$ cat src/rtl/multiplier.sv
// Lane-parallel signed weight multiplier for the integer ESN reservoir.
// Each lane multiplies its signed input by a fixed signed weight. The product
// is saturated to the lane output width and registered, so the latency is one clock.
module multiplier #(
  parameter int data_width     = 3,
  parameter int weight_size    = 2,
  parameter int reservoir_size = 4,
  parameter logic [reservoir_size*weight_size-1:0] WEIGHTS = 8'b11_01_11_01
) (
  input  logic                                                iClk,
  input  logic                                                iRst,
  input  logic [reservoir_size*data_width-1:0]                iData,
  output logic [(data_width+weight_size-1)*reservoir_size-1:0] oValue
);

  localparam int FW = data_width + weight_size;
  localparam int OW = FW - 1;

  localparam logic [OW-1:0] SAT_MAX = {1'b0, {(OW-1){1'b1}}};
  localparam logic [OW-1:0] SAT_MIN = {1'b1, {(OW-1){1'b0}}};

  logic signed [FW-1:0]         full [reservoir_size];
  logic [reservoir_size*OW-1:0] value_d;
  logic [reservoir_size*OW-1:0] value_q;

  // Full-width signed product per lane; FW bits always hold the exact product
  always_comb begin
    for (int unsigned k = 0; k < reservoir_size; k++) begin
      full[k] = FW'($signed(iData[k*data_width +: data_width])) *
                FW'($signed(WEIGHTS[k*weight_size +: weight_size]));
    end
  end

  // Clamp each product to the OW-bit signed range (overflow when top two bits differ)
  always_comb begin
    value_d = '0;
    for (int unsigned k = 0; k < reservoir_size; k++) begin
      if (full[k][FW-1] != full[k][FW-2]) begin
        value_d[k*OW +: OW] = full[k][FW-1] ? SAT_MIN : SAT_MAX;
      end else begin
        value_d[k*OW +: OW] = full[k][OW-1:0];
      end
    end
  end

  // Output register; async reset discards any in-flight products
  always_ff @(posedge iClk or posedge iRst) begin
    if (iRst) begin
      value_q <= '0;
    end else begin
      value_q <= value_d;
    end
  end

  assign oValue = value_q;

endmodule

$ cat config.mk
export PLATFORM = asap7
export DESIGN_NAME = multiplier
export DESIGN_NICKNAME = d
export VERILOG_FILES = /design/src/rtl/multiplier.sv
export SDC_FILE = /design/constraint.sdc
export NUM_CORES = 1
export LEC_CHECK = 0
export BUFFER_PORTS_ARGS = -buffer_cell BUFx2_ASAP7_75t_R
export CORE_AREA = 1 1 5.1 5.3
export CORNER = TC
export DETAILED_ROUTE_END_ITERATION = 6
export DIE_AREA = 0 0 6.1 6.3
export PLACE_DENSITY = 0.79
export SYNTH_ARGS = -nofsm -noshare
export SYNTH_HDL_FRONTEND = slang
export SYNTH_SLANG_ARGS = --single-unit
$ cat constraint.sdc
# times in ps, capacitances in fF
create_clock -name iClk -period 130 [get_ports iClk]
set_input_delay 19.5 -clock iClk [delete_from_list [all_inputs] [get_ports iClk]]
set_output_delay 19.5 -clock iClk [all_outputs]
set_load 1 [all_outputs]
# [Word-level counts from Yosys, hierarchy flattened]
# Cells that the tools add are included.
[totals] reg_bits=16 input_bits=14 word_cells=9
[op_classes] n_addsub=2 n_eq_ne=2 n_mux=4
[op_table] op="$mux 4" n=4
[op_table] op="$neg 3->5" n=2
[op_table] op="$ne 1x1->1" n=2

# [Longest topological paths before layout]
# Gate-level depths: netlist (run 1).
[depth] ltp_word=3 ltp_mapped=2 depth_no_buf=2

# [Least setup slack after synthesis (run 1)]
# OpenSTA, ideal clock, no wires.
[synth_path] path_type="register to output" start="register value_q[11], in the netlist oValue[11]" end="output port oValue[11]" t_arrival_ps=86.3 required_time_ps=110.5 path_slack_ps=24.2 path_stages_with_launch=3 n_path_buf=1 cell_sequence="DFFASRHQNx1 -> INVx1 -> BUFx2"
[synth_lines] item="start: declaration" line_no="24" source="logic [reservoir_size*OW-1:0] value_q;"
[synth_lines] item="start signal: assignment" line_no="51" source="value_q <= value_d;"
[synth_lines] item="end: declaration" line_no="13" source="output logic [(data_width+weight_size-1)*reservoir_size-1:0] oValue"
# No word-level cell between the ends.

==> flow_summary.ini, run 1 <==
[outcome]
status = finished, violations left
violations = negative setup slack

[cells_and_area]
area_delta_synth_final_pct = 71.0
fin_area_um2 = 12.5
finalNonFillerCells = 131
final_layout_size_suffix_gt1_frac = 0.535
largest_register_ffs = 14
n_antenna_cell = 0
final_nets = 117

[min_path]
hold_path_class = input port to async pin

[floorplanning]
dieArea_um2 = 38.4
die_y_um = 6.30
core_um2 = 16.4
start_util = 0.444
pin_count = 30
row_count = 15
die_x_um = 6.10

[yosys]
post-synth-top-count-cell = INVx1
synthArstFlopShare = 1.00
synthTopCellsByCount = INVx1 (15), DFFASRHQNx1 (14)
synth_warnings = 1
synthFlopType = DFFASRHQNx1
syn-cell-area_um2 = 7.29
syn_area_per_cell_um2 = 0.182
synth_cell_type_count = 8
synth_area_leaders = DFFASRHQNx1 (73%), INVx1 (9.0%), XNOR2x1 (4.8%)
yosysTopAreaCell = DFFASRHQNx1
yosysSeqAreaShare = 0.728
synthCells = 40
synth_top_area_share = 0.728
ys_ff_latch = 14

[sta]
period_minus_slack_ps = 153
holdWs_ps = 0.00347
tightest_slew_ps = 111
relSlewSlack = 0.653
maxSlewViolCount = 0
hold_viol_final = 0
worst_slack_ps = -23.0
setup_violations = 16
min_period_over_period = 1.18
fmax_mhz = 6540
rsz0062_at_grt = yes

[clock_network]
cts.clk_slew.worst_paths_ps = 23
htreeDepth = 1
cts_sinks = 14
postCtsSetupRepairBufs = 0
root_buffer = BUFx2
cts_buffer_depth = 2
cts_buffers = 3
cts_tree = done

[power_and_ir_drop]
peakVddDrop_v = 0.00543
leakage_nw = 7.63
cellPowerDensity_nw_per_um2 = 17900

[routing]
viasPerCell = 3.92
drc = 0
wl_m2_um = 34
wl_m4_um = 16
vias = 514
drtPass1Iterations = 1
wl_per_cell_um = 0.969
drt_wl_total_um = 127
drt_iter0_drc = 0
dr_wl_m3_um = 64
ant_nets = 0

[worst_setup_path]
cp_slowest_cell = DFFASRHQNx1
crit_family = flip-flops
worst-path-max-fanout = 2
endpoint = oValue[10]
cp-start-kind = flop
crit_chain = INVx1 -> BUFx3
worst_ep_arrival_time_ps = 134
crit_cells = 2
max_stage_delay_ps = 58
cp_num_buf_inv = 2
crit_start = oValue[11]
critPathRequiredTime_ps = 111
critical_path_class = flop to primary output
cp-end-kind = primary output

[global_routing]
grt_pass1_wl_um = 220
grt_use_total = 0.0472
overflow = 0
grt_start_max_net_pins = 15
grt_pass1_vias = 536

[run]
drv_cap = 0

[placement]
dpl.cell_count = 110
gp_congestion = 0.476
hpwl_um = 92.4
io_buffer_count = 29
place_area_um2 = 10.7
[where the power goes]
part / switching [mW] / leakage (nW) / internal [mW] / total, mW
clock network: 0.0361 / 0.205 / 0.0239 / 0.0600
registers: 0.00248 / 2.51 / 0.110 / 0.112
logic: 0.0216 / 4.92 / 0.0294 / 0.0510
total: 0.0601 / 7.63 / 0.163 / 0.223
[layer usage]
layer,track usage,part of all wire
M2,0.0793,0.27
M3,0.0936,0.50
M4,0.0206,0.13
M5,0.0392,0.087
M6,0,0
M7,0,0
[worst min-delay path by stage]
| stage | start | to |
|---|---|---|
| 6_report | iRst | oValue[9] |
| 2_1_floorplan | iData[0] | oValue[0] |
| 3_5_place_dp | iData[8] | oValue[11] |
| 4_1_cts | iRst | oValue[9] |
| 5_1_grt | iData[11] | oValue[14] |
| 3_3_place_gp | iData[1] | oValue[1] |
[layout by cell type, fill, tap and decap left out]
cell type    count
XOR2x2           2
BUFx3           16
TIEHIx1         14
NOR2x1           2
DFFASRHQNx1     14
NOR2x2           2
BUFx2           34
XNOR2x1          2
INVx1           15
[final cells by class]
class,instances,area (um^2)
inverter,15,0.656
clock buffer,3,0.219
tie,14,0.612
timing repair buffer,47,3.66
sequential,14,5.31
tap,30,0.875
multi-input combinational,8,1.14
fill,89,3.94
[cell families after synthesis]
kind of cell,count (synthesis),share of synthesized area
buf+inv,17,0.110
xor+xnor,4,0.0920
simple gates,4,0.0640
flops,14,0.728
other cells,1,0.00600
[stage by stage]
step / TNS [ps] / worst slack [ps] / power [mW] / util
2_1_floorplan: 0 / 24.2 / 0.133 / -
3_3_place_gp: 0 / 26.5 / 0.152 / 0.652
3_5_place_dp: 0 / 24.6 / 0.153 / 0.652
4_1_cts: -306 / -23.7 / 0.224 / 0.760
5_1_grt: -398 / -29.7 / 0.232 / 0.760
6_report: -299 / -23.0 / 0.223 / 0.760
[what timing repair did]
item	CTS	global route
endpoints found under the setup margin	16	16
hold buffers	18	0
gates resized for setup	16	0
hold endpoints to repair	12	0
No activity file was read; power rests on OpenSTA's default activity.
==> run 2, diff against run 1 <==
--- a/config.mk
+++ b/config.mk
@@ -5,7 +5,7 @@
 export SDC_FILE = /design/constraint.sdc
 export NUM_CORES = 1
 export LEC_CHECK = 0
-export BUFFER_PORTS_ARGS = -buffer_cell BUFx2_ASAP7_75t_R
+export BUFFER_PORTS_ARGS = -buffer_cell BUFx3_ASAP7_75t_R
 export CORE_AREA = 1 1 5.1 5.3
 export CORNER = TC
 export DETAILED_ROUTE_END_ITERATION = 6
==> flow_summary.ini, run 2 (synthesized netlist as in run 1, its figures left out) <==
[cells_and_area]
mostFrequentLayoutCells = BUFx2 (30), BUFx3 (29), INVx1 (15)
postLayoutCoreUtil = 0.822
n_antenna_cell = 0
n_fill_cell = 83
area_delta_synth_final_pct = 85.0
largest_register_ffs = 14
layout_commonest_cell = BUFx2
final_layout_size_suffix_gt1_frac = 0.577
final_nets = 126

[worst_setup_path]
cp_slowest_cell = DFFASRHQNx1
max_stage_delay_ps = 59
cp-end-kind = primary output
worst-path-max-fanout = 2
critical_path_class = flop to primary output
crit_family = flip-flops
cp_num_buf_inv = 2
critPathRequiredTime_ps = 111
cp-start-kind = flop
worst_ep_arrival_time_ps = 135
crit_chain = INVx1 -> BUFx3

[sta]
tightest_slew_ps = 110
maxSlewViolCount = 0
worst_slack_ps = -24.4
hold_viol_final = 0
rsz0062_at_grt = yes
min_period_over_period = 1.19
fmax_mhz = 6480
period_minus_slack_ps = 154
setup_tns_ps = -311
setup_violations = 16
relSlewSlack = 0.655

[routing]
drt_iter0_drc = 3
drt_wl_total_um = 136
ant_nets = 0
drc = 0
wl_per_cell_um = 0.965
vias = 529
drtPass1Iterations = 2
viasPerCell = 3.75

[global_routing]
grt_pass1_wl_um = 226
grt_use_m4 = 0.0206
grt_use_total = 0.0492
m2_usage = 0.0767
use_m3 = 0.107
overflow = 0
busiest_layer = M3
grt_pass1_vias = 518
grt_start_max_net_pins = 15

[power_and_ir_drop]
cellPowerDensity_nw_per_um2 = 19200
leakage_nw = 8.93
peakVddDrop_v = 0.00729

[floorplanning]
die_y_um = 6.30
dieArea_um2 = 38.4
start_util = 0.444
row_count = 15
pin_count = 30
die_x_um = 6.10
core_um2 = 16.4

[clock_network]
cts_buffers = 3
cts_resized = 0
htreeDepth = 1
root_buffer = BUFx2
cts_sinks = 14
cts_buffer_depth = 2
cts.clk_slew.worst_paths_ps = 24
cts_tree = done

[min_path]
hold_path_class = input port to flop

[placement]
io_buffer_count = 29
hpwl_um = 92.9
gp_congestion = 0.480

[outcome]
violations = negative setup slack
status = finished, violations left

[run]
drv_cap = 0
-- run 2: stage by stage --
step | hold WS [ps] | area (um^2) | setup WS (ps) | instances | power (mW)
finish | 8.49 | 13.5 | -24.4 | 141 | 0.259
global route | 3.67 | 13.5 | -32.1 | 141 | 0.270
CTS | 7.38 | 13.5 | -24.5 | 141 | 0.260
detailed placement | 23.6 | 11.1 | 25.2 | 110 | 0.159
global placement | 23.5 | 11.1 | 26.5 | 110 | 0.159
floorplan | 9.12 | 7.86 | 24.2 | 53 | 0.133
-- run 2: metal layers --
layer  vias up  routed length (um)
M5           0                  11
M4          14                  16
M6           0                   0
M7           -                   0
M3          36                  74
M1         226                   -
M2         253                  33
-- run 2: path summary, 6_finish.rpt --
| check | from | end | slack (ps) | depth (start not counted) |
|---|---|---|---|---|
| hold / removal | iData[6] | oValue[8] | 8 | 3 |
| max in group asynchronous | iRst | oValue[13] | 90 | 3 |
| min in group asynchronous | iRst | oValue[8] | 14 | 3 |
| setup / recovery | oValue[11] | oValue[11] | -24 | 2 |
-- run 2: timing repair --
action,in CTS,in global routing
hold buffers,27,0
setup buffers,0,0
endpoints found under the hold margin,26,0
setup endpoints to repair,16,16
-- run 2: report_power, final --
group	leakage, nW	switching (mW)	total [mW]	internal, mW
registers	2.51	0.00241	0.112	0.110
clock network	0.443	0.0387	0.0879	0.0493
logic	5.98	0.0231	0.0592	0.0361
-- run 2: cell type report --
class,instances,area [um^2],area share
sequential,14,5.31,0.394
tap,30,0.875,0.0649
clock buffer,4,0.394,0.0292
inverter,15,0.656,0.0486
tie,14,0.612,0.0454
multi-input combinational,8,1.14,0.0843
timing repair buffer,56,4.51,0.334
-- run 2: tightest hold or removal path, cell delays in order --
cell	delay [ps]
BUFx2	15
BUFx3	16
BUFx2	17
==> run 3, diff against run 2 <==
--- a/config.mk
+++ b/config.mk
@@ -6,11 +6,11 @@
 export NUM_CORES = 1
 export LEC_CHECK = 0
 export BUFFER_PORTS_ARGS = -buffer_cell BUFx3_ASAP7_75t_R
-export CORE_AREA = 1 1 5.1 5.3
+export CORE_MARGIN = 1
+export CORE_UTILIZATION = 41
 export CORNER = TC
 export DETAILED_ROUTE_END_ITERATION = 6
-export DIE_AREA = 0 0 6.1 6.3
-export PLACE_DENSITY = 0.79
+export PLACE_DENSITY = 0.74
 export SYNTH_ARGS = -nofsm -noshare
 export SYNTH_HDL_FRONTEND = slang
 export SYNTH_SLANG_ARGS = --single-unit
==> flow_summary.ini, run 3 (synthesized netlist as in run 1, its figures left out) <==
[placement]
dpl.cell_count = 110
hpwl_um = 93.9
gp_congestion = 0.490
io_buffer_count = 29
dp_slack_ps = 24.7

[floorplanning]
start_util = 0.433
core_um2 = 16.8
die_y_um = 6.22
dieArea_um2 = 38.6
row_count = 15
die_x_um = 6.22
pin_count = 30

[cells_and_area]
finalNonFillerCells = 133
n_fill_cell = 94
final_layout_size_suffix_gt1_frac = 0.544
n_antenna_cell = 0
layout_commonest_cell = BUFx3
area_delta_synth_final_pct = 75.6
final_nets = 119
postLayoutCoreUtil = 0.760
largest_register_ffs = 14
multi_input_area_um2 = 1.14
mostFrequentLayoutCells = BUFx3 (29), BUFx2 (23), INVx1 (15)
seq_area_um2 = 5.31

[clock_network]
cts_buffers = 3
cts_resized = 0
postCtsSetupRepairBufs = 0
cts_sinks = 14
cts.clk_slew.worst_paths_ps = 23
htreeDepth = 1
cts_tree = done
root_buffer = BUFx2
cts_buffer_depth = 2

[routing]
drtPass1Iterations = 2
vias = 512
wl_per_cell_um = 0.917
drc = 0
drt_wl_total_um = 122
viasPerCell = 3.85
ant_nets = 0
drt_iter0_drc = 8

[sta]
period_minus_slack_ps = 152
relSlewSlack = 0.657
fmax_mhz = 6560
maxSlewViolCount = 0
worst_slack_ps = -22.4
tightest_slew_ps = 110
holdWs_ps = -1.10
hold_viol_final = 14
rsz0062_at_grt = yes
setup_violations = 16
min_period_over_period = 1.17

[global_routing]
grt_use_total = 0.0443
grt_pass1_wl_um = 201
grt_start_max_net_pins = 15
overflow = 0
grt_pass1_vias = 554

[power_and_ir_drop]
peakVddDrop_v = 0.00467
leakage_nw = 8.21
cellPowerDensity_nw_per_um2 = 17700

[outcome]
status = finished, violations left
violations = negative hold slack, negative setup slack

[worst_setup_path]
worst_ep_arrival_time_ps = 133
crit_start = oValue[3]
cp-end-kind = primary output
cp-start-kind = flop
critPathRequiredTime_ps = 111
critical_path_class = flop to primary output
worst-path-max-fanout = 2

[run]
drv_cap = 0

[min_path]
hold_path_class = input port to async pin
[run 3: cell count changes in the layout (fill, tap and decap cells not counted)]
cell,before,now
BUFx8,1,0
BUFx2,30,23
[run 3: worst paths after layout]
path                         endpoint  slack (ps)  cells after the start
setup / recovery            oValue[2]         -22                      2
min in group iClk           oValue[7]           1                      3
max in group asynchronous  oValue[15]         107                      2
hold / removal              oValue[8]          -1                      2
[run 3: layout make-up]
cell class | instances | share of cell area
sequential | 14 | 0.415
timing repair buffer | 49 | 0.312
multi-input combinational | 8 | 0.0888
tap | 30 | 0.0683
inverter | 15 | 0.0513
tie | 14 | 0.0478
clock buffer | 3 | 0.0171
[run 3: critical path: stages (launching register included)]
cell and delay [ps]:
DFFASRHQNx1 58, INVx1 15, BUFx3 19
[run 3: power breakdown]
part / switching [mW] / internal [mW]
clock: 0.0353 / 0.0239
combinational: 0.0219 / 0.0329
sequential: 0.00238 / 0.110
total: 0.0597 / 0.166
[run 3: per-stage QoR]
stage               cell area, um^2  total power, mW  setup TNS, ps
finish                         12.8            0.226           -284
global route                   12.8            0.235           -375
CTS                            12.8            0.228           -301
detailed placement             11.1            0.160              0
global placement               11.1            0.159              0
floorplan                      7.86            0.133              0
[run 3: what timing repair did]
item / 4_1_cts / 5_1_grt
endpoints found under the setup margin: 16 / 16
endpoints found under the hold margin: 12 / 0
hold buffers: 20 / 0
[run 3: routing by layer]
layer  wire [um]  global-route usage  part of all wire
M2            28              0.0497              0.23
M3            60              0.0982              0.49
M4            18              0.0290              0.15
M5            14              0.0416              0.11
M6             0                   0                 0
M7             0                   0                 0
